### config.mk
export PLATFORM = ihp-sg13g2
export DESIGN_NAME = mem_stage_lsu_flat
export DESIGN_NICKNAME = d
export VERILOG_FILES = /design/src/rtl/mem_stage_lsu_if.sv /design/src/rtl/mem_stage_lsu.sv /design/src/flat_wrapper.sv
export SDC_FILE = /design/constraint.sdc
export NUM_CORES = 1
export LEC_CHECK = 0
export BUFFER_PORTS_ARGS = -buffer_cell sg13g2_buf_4
export CELL_PAD_IN_SITES_DETAIL_PLACEMENT = 0
export CELL_PAD_IN_SITES_GLOBAL_PLACEMENT = 1
export CORE_ASPECT_RATIO = 0.7
export CORE_MARGIN = 30
export CORE_UTILIZATION = 34
export DETAILED_ROUTE_END_ITERATION = 10
export PLACE_DENSITY = 0.89
export SLEW_MARGIN = 20
export SYNTH_ARGS = -nofsm -noshare
export SYNTH_HDL_FRONTEND = slang
export SYNTH_SLANG_ARGS = --single-unit
### constraint.sdc
create_clock -name clk -period 1.1 [get_ports clk]
set_input_delay 0.165 -clock clk [delete_from_list [all_inputs] [get_ports clk]]
set_output_delay 0.165 -clock clk [all_outputs]
set_load 0.03 [all_outputs]
### src/rtl/mem_stage_lsu_if.sv
// rtl/mem_stage_lsu_if.sv - data-memory request/acknowledge bus between the memory stage and data memory
interface mem_stage_lsu_if #(
  parameter int D_WIDTH  = 32,
  parameter int MA_WIDTH = 32
);
  logic                   mem_req;
  logic                   mem_we;
  logic [MA_WIDTH-1:0]    mem_addr;
  logic [D_WIDTH/8-1:0]   mem_be;
  logic [D_WIDTH-1:0]     mem_wdata;
  logic                   mem_ack;
  logic [D_WIDTH-1:0]     mem_rdata;

  modport master (
    output mem_req, mem_we, mem_addr, mem_be, mem_wdata,
    input  mem_ack, mem_rdata
  );

  modport slave (
    input  mem_req, mem_we, mem_addr, mem_be, mem_wdata,
    output mem_ack, mem_rdata
  );
endinterface

### src/rtl/mem_stage_lsu.sv
// rtl/mem_stage_lsu.sv - memory stage: sub-word load/store, variable-latency handshake, M/W register
// Optional MISALIGN_TRAP_EN: trap misaligned accesses instead of truncating the lane offset.
module mem_stage_lsu #(
  parameter int D_WIDTH  = 32,
  parameter int A_WIDTH  = 5,
  parameter int MA_WIDTH = 32
) (
  input  logic                clk,
  input  logic                rst_n,
  input  logic                RegWriteM_i,
  input  logic                MemReadM,
  input  logic                MemWriteM,
  input  logic [2:0]          Funct3M,
  input  logic [1:0]          ResultSrcM_i,
  input  logic [D_WIDTH-1:0]  PCPlus4M_i,
  input  logic [D_WIDTH-1:0]  ALUResultM_i,
  input  logic [D_WIDTH-1:0]  WriteDataM,
  input  logic [A_WIDTH-1:0]  RdM_i,
  input  logic                FlushW,
  mem_stage_lsu_if.master     mem,
  output logic                StallM,
  output logic                MisalignM,
  output logic                RegWriteM_o,
  output logic [A_WIDTH-1:0]  RdM_o,
  output logic [D_WIDTH-1:0]  ALUResultM_o,
  output logic                RegWriteW,
  output logic [1:0]          ResultSrcW,
  output logic [A_WIDTH-1:0]  RdW,
  output logic [D_WIDTH-1:0]  ALUResultW,
  output logic [D_WIDTH-1:0]  ReadDataW,
  output logic [D_WIDTH-1:0]  PCPlus4W
);
  localparam int NB     = D_WIDTH / 8;
  localparam int LANE_W = $clog2(NB);

  typedef enum logic {S_IDLE, S_WAIT} state_t;

  state_t               state_q, state_d;
  logic                 req_we_q, req_we_d;
  logic [MA_WIDTH-1:0]  req_addr_q, req_addr_d;
  logic [NB-1:0]        req_be_q, req_be_d;
  logic [D_WIDTH-1:0]   req_wdata_q, req_wdata_d;
  logic                 reg_write_w_q, reg_write_w_d;
  logic [1:0]           result_src_w_q, result_src_w_d;
  logic [A_WIDTH-1:0]   rd_w_q, rd_w_d;
  logic [D_WIDTH-1:0]   alu_result_w_q, alu_result_w_d;
  logic [D_WIDTH-1:0]   read_data_w_q, read_data_w_d;
  logic [D_WIDTH-1:0]   pc_plus4_w_q, pc_plus4_w_d;

  logic [LANE_W-1:0]    lane, lane_al, size_mask;
  logic [3:0]           nbytes;
  logic                 access, size_ok, legal, issue, stall_c, capture, sign_bit;
  logic [MA_WIDTH-1:0]  addr_c;
  logic [NB-1:0]        be_c;
  logic [D_WIDTH-1:0]   wdata_c, shifted, load_data;

  always_comb begin
    access    = MemReadM | MemWriteM;
    lane      = ALUResultM_i[LANE_W-1:0];
    nbytes    = 4'd1 << Funct3M[1:0];
    size_mask = LANE_W'(nbytes - 4'd1);
    lane_al   = lane & ~size_mask;
    size_ok   = (Funct3M != 3'b111) && (int'(nbytes) <= NB);
`ifdef MISALIGN_TRAP_EN
    legal     = size_ok && ((lane & size_mask) == '0);
`else
    legal     = size_ok;
`endif
    issue     = access && legal;
    addr_c    = MA_WIDTH'(ALUResultM_i) & ~MA_WIDTH'(NB - 1);

    // Store data is replicated per access size so any enabled lane sees the right byte.
    be_c    = '0;
    wdata_c = '0;
    for (int i = 0; i < NB; i++) begin
      be_c[i] = (i >= int'(lane_al)) && (i < int'(lane_al) + int'(nbytes));
      case (Funct3M[1:0])
        2'd0:    wdata_c[8*i +: 8] = WriteDataM[7:0];
        2'd1:    wdata_c[8*i +: 8] = WriteDataM[8*(i%2) +: 8];
        2'd2:    wdata_c[8*i +: 8] = WriteDataM[8*(i%4) +: 8];
        default: wdata_c[8*i +: 8] = WriteDataM[8*i +: 8];
      endcase
    end

    shifted = mem.mem_rdata >> {lane_al, 3'b000};
    case (Funct3M[1:0])
      2'd0:    sign_bit = shifted[7];
      2'd1:    sign_bit = shifted[15];
      2'd2:    sign_bit = shifted[31];
      default: sign_bit = shifted[D_WIDTH-1];
    endcase
    load_data = '0;
    for (int i = 0; i < D_WIDTH; i++) begin
      load_data[i] = (i < 8 * int'(nbytes)) ? shifted[i] : (sign_bit & ~Funct3M[2]);
    end
  end

  always_comb begin
    state_d     = state_q;
    req_we_d    = req_we_q;
    req_addr_d  = req_addr_q;
    req_be_d    = req_be_q;
    req_wdata_d = req_wdata_q;
    stall_c     = 1'b0;
    case (state_q)
      S_IDLE: begin
        req_we_d    = MemWriteM;
        req_addr_d  = addr_c;
        req_be_d    = be_c;
        req_wdata_d = wdata_c;
        if (issue && !mem.mem_ack) begin
          state_d = S_WAIT;
          stall_c = 1'b1;
        end
      end
      S_WAIT: begin
        if (mem.mem_ack) state_d = S_IDLE;
        else             stall_c = 1'b1;
      end
      default: state_d = S_IDLE;
    endcase

    // Stalled, flushed or illegal accesses load a bubble so writeback never repeats.
    capture        = !stall_c && !FlushW && !(access && !legal);
    reg_write_w_d  = capture ? RegWriteM_i  : 1'b0;
    result_src_w_d = capture ? ResultSrcM_i : 2'b00;
    rd_w_d         = capture ? RdM_i        : '0;
    alu_result_w_d = capture ? ALUResultM_i : '0;
    pc_plus4_w_d   = capture ? PCPlus4M_i   : '0;
    read_data_w_d  = (capture && MemReadM) ? load_data : '0;
  end

  always_ff @(posedge clk or negedge rst_n) begin
    if (!rst_n) begin
      state_q        <= S_IDLE;
      req_we_q       <= 1'b0;
      req_addr_q     <= '0;
      req_be_q       <= '0;
      req_wdata_q    <= '0;
      reg_write_w_q  <= 1'b0;
      result_src_w_q <= 2'b00;
      rd_w_q         <= '0;
      alu_result_w_q <= '0;
      read_data_w_q  <= '0;
      pc_plus4_w_q   <= '0;
    end else begin
      state_q        <= state_d;
      req_we_q       <= req_we_d;
      req_addr_q     <= req_addr_d;
      req_be_q       <= req_be_d;
      req_wdata_q    <= req_wdata_d;
      reg_write_w_q  <= reg_write_w_d;
      result_src_w_q <= result_src_w_d;
      rd_w_q         <= rd_w_d;
      alu_result_w_q <= alu_result_w_d;
      read_data_w_q  <= read_data_w_d;
      pc_plus4_w_q   <= pc_plus4_w_d;
    end
  end

  // Reset gates the combinational handshake outputs so they drop without a clock edge.
  assign mem.mem_req   = rst_n && ((state_q == S_WAIT) || issue);
  assign mem.mem_we    = (state_q == S_WAIT) ? req_we_q    : MemWriteM;
  assign mem.mem_addr  = (state_q == S_WAIT) ? req_addr_q  : addr_c;
  assign mem.mem_be    = (state_q == S_WAIT) ? req_be_q    : be_c;
  assign mem.mem_wdata = (state_q == S_WAIT) ? req_wdata_q : wdata_c;
  assign StallM        = rst_n && stall_c;
`ifdef MISALIGN_TRAP_EN
  assign MisalignM     = rst_n && access && !legal;
`else
  assign MisalignM     = 1'b0;
`endif

  assign RegWriteM_o   = RegWriteM_i;
  assign RdM_o         = RdM_i;
  assign ALUResultM_o  = ALUResultM_i;
  assign RegWriteW     = reg_write_w_q;
  assign ResultSrcW    = result_src_w_q;
  assign RdW           = rd_w_q;
  assign ALUResultW    = alu_result_w_q;
  assign ReadDataW     = read_data_w_q;
  assign PCPlus4W      = pc_plus4_w_q;
endmodule

### src/flat_wrapper.sv
// flat-port wrapper written by rule: the top's interface ports become plain ports
module mem_stage_lsu_flat 
#(
  parameter int D_WIDTH  = 32,
  parameter int A_WIDTH  = 5,
  parameter int MA_WIDTH = 32
)
  (clk, rst_n, RegWriteM_i, MemReadM, MemWriteM, Funct3M, ResultSrcM_i, PCPlus4M_i, ALUResultM_i, WriteDataM, RdM_i, FlushW, StallM, MisalignM, RegWriteM_o, RdM_o, ALUResultM_o, RegWriteW, ResultSrcW, RdW, ALUResultW, ReadDataW, PCPlus4W, mem_mem_req, mem_mem_we, mem_mem_addr, mem_mem_be, mem_mem_wdata, mem_mem_ack, mem_mem_rdata);
  mem_stage_lsu_if #(.D_WIDTH(D_WIDTH), .MA_WIDTH(MA_WIDTH)) mem_i ();
  input  logic clk;
  input  logic rst_n;
  input  logic RegWriteM_i;
  input  logic MemReadM;
  input  logic MemWriteM;
  input  logic [2:0] Funct3M;
  input  logic [1:0] ResultSrcM_i;
  input  logic [D_WIDTH-1:0] PCPlus4M_i;
  input  logic [D_WIDTH-1:0] ALUResultM_i;
  input  logic [D_WIDTH-1:0] WriteDataM;
  input  logic [A_WIDTH-1:0] RdM_i;
  input  logic FlushW;
  output logic StallM;
  output logic MisalignM;
  output logic RegWriteM_o;
  output logic [A_WIDTH-1:0] RdM_o;
  output logic [D_WIDTH-1:0] ALUResultM_o;
  output logic RegWriteW;
  output logic [1:0] ResultSrcW;
  output logic [A_WIDTH-1:0] RdW;
  output logic [D_WIDTH-1:0] ALUResultW;
  output logic [D_WIDTH-1:0] ReadDataW;
  output logic [D_WIDTH-1:0] PCPlus4W;
  output wire logic [$bits(mem_i.mem_req)-1:0] mem_mem_req;
  output wire logic [$bits(mem_i.mem_we)-1:0] mem_mem_we;
  output wire logic [$bits(mem_i.mem_addr)-1:0] mem_mem_addr;
  output wire logic [$bits(mem_i.mem_be)-1:0] mem_mem_be;
  output wire logic [$bits(mem_i.mem_wdata)-1:0] mem_mem_wdata;
  input wire logic [$bits(mem_i.mem_ack)-1:0] mem_mem_ack;
  input wire logic [$bits(mem_i.mem_rdata)-1:0] mem_mem_rdata;
  assign mem_mem_req = mem_i.mem_req;
  assign mem_mem_we = mem_i.mem_we;
  assign mem_mem_addr = mem_i.mem_addr;
  assign mem_mem_be = mem_i.mem_be;
  assign mem_mem_wdata = mem_i.mem_wdata;
  assign mem_i.mem_ack = mem_mem_ack;
  assign mem_i.mem_rdata = mem_mem_rdata;
  mem_stage_lsu #(.D_WIDTH(D_WIDTH), .A_WIDTH(A_WIDTH), .MA_WIDTH(MA_WIDTH)) u_core (.clk(clk), .rst_n(rst_n), .RegWriteM_i(RegWriteM_i), .MemReadM(MemReadM), .MemWriteM(MemWriteM), .Funct3M(Funct3M), .ResultSrcM_i(ResultSrcM_i), .PCPlus4M_i(PCPlus4M_i), .ALUResultM_i(ALUResultM_i), .WriteDataM(WriteDataM), .RdM_i(RdM_i), .FlushW(FlushW), .mem(mem_i), .StallM(StallM), .MisalignM(MisalignM), .RegWriteM_o(RegWriteM_o), .RdM_o(RdM_o), .ALUResultM_o(ALUResultM_o), .RegWriteW(RegWriteW), .ResultSrcW(ResultSrcW), .RdW(RdW), .ALUResultW(ALUResultW), .ReadDataW(ReadDataW), .PCPlus4W(PCPlus4W));
endmodule
==> summary.txt, run 1 <==
Place
  • Port Buffers: 357
  • Post-Place Cell Area: 18,700 µm²
  • Dpl hpwl: 34,900 µm
  • Routability Congestion: 0.619
  • Placed insts: 1,006

Worst setup path
  • Worst EP arrival: 1.19 ns
  • Setup crit start kind: flip-flop
  • Worst Path Max Fanout: 7
  • CP Class: flip-flop to primary output
  • CP required: 0.94 ns
  • Crit. End Element: primary output

Cells and area
  • FF+latch area: 8530 µm²
  • Commonest non-fill, non-tap cell in the layout: buf_4
  • Layout net count: 1,340
  • Layout Cells excl Fill: 1,207
  • Area of the multi-input gates: 3690 µm²
  • Most frequent cells in the layout: buf_4 (348), dfrbpq_1 (173), buf_1 (115)
  • Design area: 22,700 µm²
  • Antenna diode count: 0
  • Layout cell share with drive strength beyond 1: 41.3%
  • P&R area growth vs syn: 75.9%
  • Fill cell count: 1,779
  • Layout Utilization: 60.0%

Synthesis
  • Yosys warns: 1
  • Synth cell types: 31
  • Post-Syn Instances: 598
  • Mapped Nets: 743
  • Sequential fraction of the synthesis area: 66.1%
  • Syn Area/Cell: 21.6 µm²
  • #FFs+latches synth: 174
  • Synth Cell Area: 12,900 µm²

Power and ir drop
  • Clock Power Share: 35.0%
  • Int Power: 14.9 mW
  • Peak VDD IR: 0.0203 V
  • Comb pwr share: 15.8%
  • Net Sw Frac: 19.5%
  • Lkg Pwr: 1220 nW
  • PwrDens: 818 nW/µm²
  • Overall power: 18.5 mW
  • Net Switching: 3.62 mW
  • Register share of total power: 49.2%

GRT
  • Initial antenna violation count: 0
  • Global route overflow: 0
  • First-pass GRT wire length: 63,000 µm
  • Vias in the first global route: 7,048
  • Gr usage total: 9.01%
  • Largest net degree at the start of global routing: 17

STA
  • Setup ws final: -0.258 ns
  • Final slew viol count: 0
  • Fin crit share: 123%
  • Min cycle time layout: 1.36 ns
  • Worst hold slack: 0.0381 ns
  • Hold Vio Cnt, Final: 0
  • Worst slew margin: 89.4%
  • Fmax: 737 MHz
  • Final setup vio count: 72
  • Slew @ Worst Pin: 0.267 ns
  • Final Skew: 0.0169 ns
  • Max-fanout violation count: 1
  • RSZ-0062 raised after global routing: yes

CTS
  • Clock Tree Root: buf_8
  • Clock Path Buffers: 3
  • Clock slew at reported path FFs: 0.03 ns
  • CTS tree: built
  • Clock sink count: 174
  • H-tree depth: 5
  • Total CTS buffers: 49
  • Clock latency on the worst-skew pair: 0.38 ns

Floorplan
  • Die Footprint: 65,300 µm²
  • I/O pin cnt: 359
  • Core box area: 37,800 µm²
  • Initial Utilization: 34.1%
  • Tapcell count: 0
  • Row count: 43
  • Die Y: 223 µm
  • Die W: 293 µm

Drt
  • Via count: 6,482
  • Mean routed wirelength per cell: 38.2 µm
  • Vias per inst: 5.37
  • First-pass detailed-route iteration total: 4
  • Remaining antenna violation count: 0
  • Metal4 wire length: 705 µm
  • First DRT Iteration DRCs: 331
  • DRC errors left: 0
  • Detailed Route WL: 46,200 µm
  • Metal2 Routed Length: 23,900 µm
  • DR WL Metal3: 21,600 µm

Hold path
  • Hold WC Path Type: input port to flip-flop

Run status
  • Failing checks: max-fanout violations, negative setup slack
  • Status: finished with violations

Flow run
  • Max-Cap Viols: 0
[synth_stat cells]
master	count	area, µm²
or2_1	2	18.1
a21oi_1	42	381
a21o_1	1	12.7
tielo	1	7.26
inv_2	1	7.26
buf_2	14	127
and2_1	89	807
buf_4	3	43.5
nor2b_1	12	109
nor2b_2	1	12.7
nor3_1	1	9.07
mux4_1	7	267
or4_1	1	14.5
nand2_1	58	421
buf_16	1	45.4
o21ai_1	29	263
nor2_1	10	72.6
nor4_1	1	10.9
nand2_2	1	10.9
nand4_1	1	10.9
a221oi_1	2	29.0
mux2_1	50	907
nor2_2	2	21.8
nand3_1	16	145
dfrbpq_1	174	8520
inv_1	6	32.7
nand3b_1	1	12.7
buf_1	58	421
a22oi_1	1	10.8
buf_8	2	47.2
nand2b_1	10	90.7
[what timing repair did]
| action | in CTS | in global routing |
|---|---|---|
| endpoints found under the hold margin | 96 | 2 |
| setup endpoints to repair | 119 | 98 |
| gates cloned | 0 | 0 |
| resized for setup | 54 | 42 |
| pin swaps | 15 | 16 |
| setup buffers | 60 | 21 |
| hold buffers | 84 | 2 |
[registers in the layout, indices dropped and copies added, names as in the netlist]
signal              cells
u_core.ALUResultW      32
u_core.PCPlus4W        32
u_core.ReadDataW       32
u_core.req_addr_q      32
u_core.req_wdata_q     32
u_core.RdW              5
u_core.req_be_q         4
u_core.ResultSrcW       2
u_core.RegWriteW        1
u_core.req_we_q         1
u_core.state_q          1
[layer usage]
metal,vias to the layer above,part of all wire [%],global-route usage (%)
Metal1,3301,-,-
Metal4,2,1.5,0.127
Metal2,3075,52,21.2
Metal3,104,47,15.3
Metal5,-,0.015,0
[layout make-up]
cell class                 instances  area share, %
tie                                1         0.0320
clock buffer                      49           6.63
multi-input combinational        338           16.3
sequential                       174           37.6
inverter                           7          0.192
timing repair buffer             624           38.9
clock inverter                    14          0.336
[worst max-delay path: stages, from the launching register on]
cell      delay [ns]
dfrbpq_2        0.19
buf_8           0.08
buf_16          0.08
buf_16          0.08
buf_2           0.08
o21ai_1         0.15
buf_4           0.16
[through the flow]
stage	setup TNS [ns]	worst slack, ns
after global placement	-6.98	-0.121
after global routing	-20.24	-0.343
after detailed placement	-21.91	-0.282
after floorplan	-0.637	-0.0450
after CTS	-15.96	-0.257
final	-13.76	-0.258
[worst paths after layout]
| path | slack, ns | start | cells after the start | end |
|---|---|---|---|---|
| worst max-delay path | -0.26 | u_core.state_q | 6 | mem_mem_wdata[10] |
| worst min-delay path | 0.04 | WriteDataM[1] | 2 | u_core.req_wdata_q[1] |
| worst max register to register | -0.13 | u_core.state_q | 12 | u_core.req_wdata_q[24] |
| worst min register to register | 0.29 | u_core.req_addr_q[0] | 1 | u_core.req_addr_q[0] |
| max in group asynchronous | 0.49 | rst_n | 4 | u_core.PCPlus4W[30] |
| min in group asynchronous | 0.14 | rst_n | 2 | u_core.req_wdata_q[14] |
[power by group through the flow]
| stage | combinational, mW | sequential (mW) | clock [mW] |
|---|---|---|---|
| floorplan | 0.906 | 9.30 | 0 |
| global placement | 2.38 | 9.16 | 0 |
| detailed placement | 2.40 | 9.18 | 0 |
| CTS | 2.86 | 9.11 | 6.55 |
| global route | 3.10 | 9.13 | 6.86 |
| finish | 2.92 | 9.12 | 6.50 |
[kinds of logic (layout without fill, tap and decap cells)]
| kind of cell | count (synthesis) | count (layout) | synth area share, % |
|---|---|---|---|
| simple gates | 206 | 206 | 13.7 |
| flops | 174 | 174 | 66.1 |
| buf+inv | 85 | 694 | 5.61 |
| compound gates | 75 | 75 | 5.40 |
| mux | 57 | 57 | 9.11 |
| other cells | 1 | 1 | 0.0563 |
(Power assumes the default switching activity.)
==> run 2: changes to the inputs <==
--- a/config.mk
+++ b/config.mk
@@ -5,14 +5,15 @@
 export SDC_FILE = /design/constraint.sdc
 export NUM_CORES = 1
 export LEC_CHECK = 0
-export BUFFER_PORTS_ARGS = -buffer_cell sg13g2_buf_4
 export CELL_PAD_IN_SITES_DETAIL_PLACEMENT = 0
 export CELL_PAD_IN_SITES_GLOBAL_PLACEMENT = 1
 export CORE_ASPECT_RATIO = 0.7
 export CORE_MARGIN = 30
-export CORE_UTILIZATION = 34
+export CORE_UTILIZATION = 40
+export CTS_BUF_LIST = sg13g2_buf_2 sg13g2_buf_4 sg13g2_buf_8
 export DETAILED_ROUTE_END_ITERATION = 10
-export PLACE_DENSITY = 0.89
+export DONT_BUFFER_PORTS = 1
+export PLACE_DENSITY = 0.83
 export SLEW_MARGIN = 20
 export SYNTH_ARGS = -nofsm -noshare
 export SYNTH_HDL_FRONTEND = slang
==> summary.txt, run 2 (same netlist as run 1, synthesis figures left out) <==
Worst setup path
  • Slowest CP cell: dfrbpq_2
  • Worst EP arrival: 1.12 ns
  • Worst Path Max Fanout: 7
  • Crit path top cell by count: buf_16
  • CP Class: flip-flop to primary output
  • CP Cell Sequence: buf_8 > buf_16 > buf_16 > buf_16 > o21ai_1 > buf_4
  • Crit. End Element: primary output
  • Slowest cell delay on critical path: 0.19 ns
  • Setup crit start kind: flip-flop
  • CP required: 0.94 ns

Power and ir drop
  • Lkg Pwr: 1080 nW
  • Peak VDD IR: 0.0129 V
  • PwrDens: 950 nW/µm²
  • Overall power: 16.2 mW

Floorplan
  • I/O pin cnt: 359
  • Die W: 275 µm
  • Die Y: 210 µm
  • Row count: 39
  • Initial Utilization: 40.9%
  • Tapcell count: 0
  • Die Footprint: 57,700 µm²
  • Core box area: 31,600 µm²

Cells and area
  • Most frequent cells in the layout: dfrbpq_1 (173), and2_1 (87), dlygate4sd3_1 (87)
  • Layout cell share with drive strength beyond 1: 24.1%
  • Layout net count: 941
  • P&R area growth vs syn: 32.6%
  • Fill cell count: 1,572
  • Commonest non-fill, non-tap cell in the layout: dfrbpq_1
  • Antenna diode count: 0
  • Layout Utilization: 54.2%

CTS
  • Clock latency on the worst-skew pair: 0.31 ns
  • H-tree depth: 5
  • Clock sink count: 174
  • Clock slew at reported path FFs: 0.03 ns
  • Clock Path Buffers: 3
  • Clock Tree Root: buf_8
  • CTS tree: built
  • Total CTS buffers: 49

Drt
  • Remaining antenna violation count: 0
  • First-pass detailed-route iteration total: 4
  • Via count: 5,196
  • Vias per inst: 6.43
  • First DRT Iteration DRCs: 336
  • Mean routed wirelength per cell: 46.4 µm
  • Detailed Route WL: 37,500 µm
  • DRC errors left: 0

STA
  • Max-fanout violation count: 1
  • Worst hold slack: -0.0195 ns
  • Slew @ Worst Pin: 0.214 ns
  • Final setup vio count: 72
  • Hold Vio Cnt, Final: 17
  • Setup ws final: -0.182 ns
  • Fmax: 780 MHz
  • Fin crit share: 117%
  • Min cycle time layout: 1.28 ns
  • RSZ-0062 raised after global routing: yes
  • Final slew viol count: 0
  • Worst slew margin: 91.5%
  • Final Skew: 0.00900 ns
  • Setup TNS: -7.96 ns

GRT
  • Global route overflow: 0
  • First-pass GRT wire length: 52,000 µm
  • Largest net degree at the start of global routing: 176
  • Gr usage total: 8.35%
  • Vias in the first global route: 5,455
  • Initial antenna violation count: 0

Hold path
  • Hold WC Path Type: input port to asynchronous set/reset pin

Place
  • Routability Congestion: 0.643
  • Dpl hpwl: 27,100 µm
  • Port Buffers: 0

Run status
  • Failing checks: negative hold slack, max-fanout violations, negative setup slack
  • Status: finished with violations

Flow run
  • Max-Cap Viols: 0
[run 2: cell count changes in the layout (fill, tap and decap cells not counted), sizes merged]
cell | before | now
buf | 587 | 187
dlygate4sd3 | 84 | 87
dlygate4sd2 | 2 | 0
[run 2: path summary, 6_finish.rpt]
| path | start | endpoint | slack [ns] | cells past startpoint |
|---|---|---|---|---|
| worst min-delay path | rst_n | u_core.req_wdata_q[22] | -0.02 | 0 |
| min in group clk | mem_mem_rdata[23] | u_core.ReadDataW[23] | 0.01 | 2 |
| worst max register to register | u_core.state_q | u_core.req_wdata_q[24] | -0.14 | 12 |
| worst max-delay path | u_core.state_q | mem_mem_wdata[25] | -0.18 | 6 |
| max in group asynchronous | rst_n | u_core.req_wdata_q[4] | 0.73 | 1 |
| worst min register to register | u_core.req_be_q[2] | u_core.req_be_q[2] | 0.30 | 2 |
[run 2: worst max-delay path, delay by kind of cell, from the launching register on]
| kind | cells | cell delay, ns |
|---|---|---|
| AO/OA/AOI/OAI | 1 | 0.15 |
| flip-flops | 1 | 0.19 |
| buffers and inverters | 5 | 0.48 |
[run 2: per-layer routing]
metal	vias to the layer above	routed length [µm]	GRT usage, %
Metal5	-	0	0
Metal4	0	631	0.104
Metal3	101	17100	13.7
Metal2	2598	19700	20.3
Metal1	2497	-	-
[run 2: where the power goes]
| part | switching, mW | internal, mW | total, mW |
|---|---|---|---|
| combinational | 0.806 | 0.911 | 1.72 |
| clock | 1.93 | 3.30 | 5.23 |
| sequential | 0.257 | 9.03 | 9.29 |
[run 2: repair_timing]
| action | CTS | global route |
|---|---|---|
| pin swaps | 12 | 6 |
| gates resized for setup | 98 | 22 |
| hold endpoints to repair | 85 | 2 |
| hold buffers | 85 | 2 |
| endpoints found under the setup margin | 71 | 74 |
| setup buffers | 39 | 16 |
[run 2: metrics by stage]
stage               area (µm²)  cells  hold WS [ns]  setup WS, ns
floorplan                13000    598         0.221       -0.0450
global placement         13400    618         0.230       -0.0702
detailed placement       13400    618         0.230        -0.169
CTS                      16900    805      0.000439        -0.174
global route             17100    808       0.00151        -0.228
finish                   17100    808       -0.0195        -0.182
[run 2: cell type report]
class                           instances  area, µm²  share of cell area (%)
Sequential cell                       174       8530                    49.9
Timing Repair Buffer                  225       3540                    20.7
Multi-Input combinational cell        338       3750                    21.9
Clock buffer                           49       1160                    6.76
Clock inverter                         14       76.2                   0.446
Tie cell                                1       7.26                  0.0425
Inverter                                7       41.7                   0.244
==> run 3: changes to the inputs <==
--- a/config.mk
+++ b/config.mk
@@ -13,6 +13,7 @@
 export CTS_BUF_LIST = sg13g2_buf_2 sg13g2_buf_4 sg13g2_buf_8
 export DETAILED_ROUTE_END_ITERATION = 10
 export DONT_BUFFER_PORTS = 1
+export HOLD_SLACK_MARGIN = 0.06
 export PLACE_DENSITY = 0.83
 export SLEW_MARGIN = 20
 export SYNTH_ARGS = -nofsm -noshare
==> summary.txt, run 3 (same netlist as run 1, synthesis figures left out) <==
Worst setup path
  • WP depth: 6
  • Worst Path Max Fanout: 7
  • CP Buf/Inv Count: 5
  • CP Class: flip-flop to primary output
  • Worst-case reg-to-reg path depth: 12
  • CP Cell Sequence: buf_8 > buf_16 > buf_16 > buf_16 > o21ai_1 > buf_4
  • Setup crit start kind: flip-flop
  • Crit. End Element: primary output
  • Slowest cell delay on critical path: 0.19 ns
  • Slowest CP cell: dfrbpq_2
  • CP delay by family, top: buffers and inverters
  • CP required: 0.94 ns
  • Worst EP arrival: 1.11 ns
  • Crit path top cell by count: buf_16

CTS
  • Clock Path Buffers: 3
  • Clock Tree Root: buf_8
  • Clock slew at reported path FFs: 0.03 ns
  • Clock sink count: 174
  • Total CTS buffers: 49
  • Clock latency on the worst-skew pair: 0.31 ns
  • H-tree depth: 5
  • CTS tree: built

STA
  • Fmax: 783 MHz
  • Final slew viol count: 0
  • Max-fanout violation count: 2
  • Hold Vio Cnt, Final: 0
  • Setup ws final: -0.178 ns
  • Setup TNS: -8.03 ns
  • Slew @ Worst Pin: 0.316 ns
  • Worst hold slack: 0.00541 ns
  • RSZ-0062 raised after global routing: yes
  • Final Skew: 0.00860 ns
  • Min cycle time layout: 1.28 ns
  • Fin crit share: 116%
  • Worst slew margin: 87.4%
  • Final setup vio count: 72

Power and ir drop
  • Net Switching: 3.04 mW
  • Comb pwr share: 11.1%
  • Lkg Pwr: 1060 nW
  • Peak VDD IR: 0.0128 V
  • Overall power: 16.3 mW
  • Net Sw Frac: 18.6%
  • Int Power: 13.3 mW
  • Clock Power Share: 32.1%
  • Register share of total power: 56.9%
  • PwrDens: 930 nW/µm²

GRT
  • Initial antenna violation count: 0
  • Largest net degree at the start of global routing: 174
  • First-pass GRT wire length: 52,900 µm
  • Vias in the first global route: 5,547
  • Gr usage total: 8.47%
  • Global route overflow: 0

Drt
  • First DRT Iteration DRCs: 303
  • Vias per inst: 6.49
  • Remaining antenna violation count: 0
  • First-pass detailed-route iteration total: 4
  • Mean routed wirelength per cell: 46.8 µm
  • DRC errors left: 0
  • Detailed Route WL: 39,000 µm
  • Via count: 5,415

Flow run
  • Max-Cap Viols: 0

Floorplan
  • I/O pin cnt: 359
  • Die W: 275 µm
  • Core box area: 31,600 µm²
  • Die Footprint: 57,700 µm²
  • Row count: 39
  • Initial Utilization: 40.9%
  • Tapcell count: 0
  • Die Y: 210 µm

Cells and area
  • Fill cell count: 1,542
  • Layout net count: 968
  • Antenna diode count: 0
  • Layout Utilization: 55.6%
  • Commonest non-fill, non-tap cell in the layout: dfrbpq_1
  • Layout cell share with drive strength beyond 1: 23.0%
  • Most frequent cells in the layout: dfrbpq_1 (173), dlygate4sd3_1 (116), and2_1 (87)
  • Design area: 17,600 µm²
  • Layout Cells excl Fill: 835
  • P&R area growth vs syn: 36.2%

Place
  • Post-Place Cell Area: 13,400 µm²
  • Routability Congestion: 0.643
  • DP Worst Slack: -0.169 ns
  • Port Buffers: 0
  • Dpl hpwl: 27,100 µm
  • Placed insts: 618

Run status
  • Failing checks: max-fanout violations, negative setup slack
  • Status: finished with violations

Hold path
  • Hold WC Path Type: input port to asynchronous set/reset pin
==> run 3: cell types whose count changed in the layout (fill, tap and decap cells not counted), sizes merged <==
| cell | previous run | this run |
|---|---|---|
| dlygate4sd3 | 87 | 116 |
| buf | 187 | 185 |
==> run 3: path summary, 6_finish.rpt <==
kind / startpoint / to / slack [ns]
setup / recovery: u_core.state_q / mem_mem_wdata[24] / -0.18
hold / removal: rst_n / u_core.req_wdata_q[26] / 0.005
setup reg to reg: u_core.state_q / u_core.req_wdata_q[24] / -0.14
hold reg to reg: u_core.req_be_q[2] / u_core.req_be_q[2] / 0.30
max in group asynchronous: rst_n / u_core.req_wdata_q[24] / 0.44
min in group clk: WriteDataM[13] / u_core.req_wdata_q[13] / 0.07
==> run 3: metal layers <==
layer,track usage (%),wire length [µm],part of all wire [%]
Metal4,0.170,1080,2.8
Metal2,20.6,20400,52
Metal3,13.8,17500,45
Metal5,0,0,0
==> run 3: what timing repair did <==
item,CTS,global route
hold buffers,101,15
setup endpoints to repair,71,74
gates resized for setup,98,23
setup buffers,39,14
pin swaps,12,7
hold endpoints to repair,108,24
==> run 3: area by class of cell <==
cell class | instances | area, µm² | area share, %
clock buffer | 49 | 1160 | 6.58
clock inverter | 14 | 76.2 | 0.434
inverter | 7 | 41.7 | 0.238
multi-input combinational | 338 | 3750 | 21.3
sequential | 174 | 8530 | 48.6
tie | 1 | 7.26 | 0.0413
timing repair buffer | 252 | 4000 | 22.8
==> run 3: power by group through the flow <==
stage	combinational [mW]	sequential, mW	clock (mW)
final	1.81	9.29	5.24
after global routing	1.91	9.32	5.56
after CTS	1.69	9.29	5.25
after detailed placement	1.21	9.36	0
after global placement	1.19	9.35	0
after floorplan	0.906	9.30	0
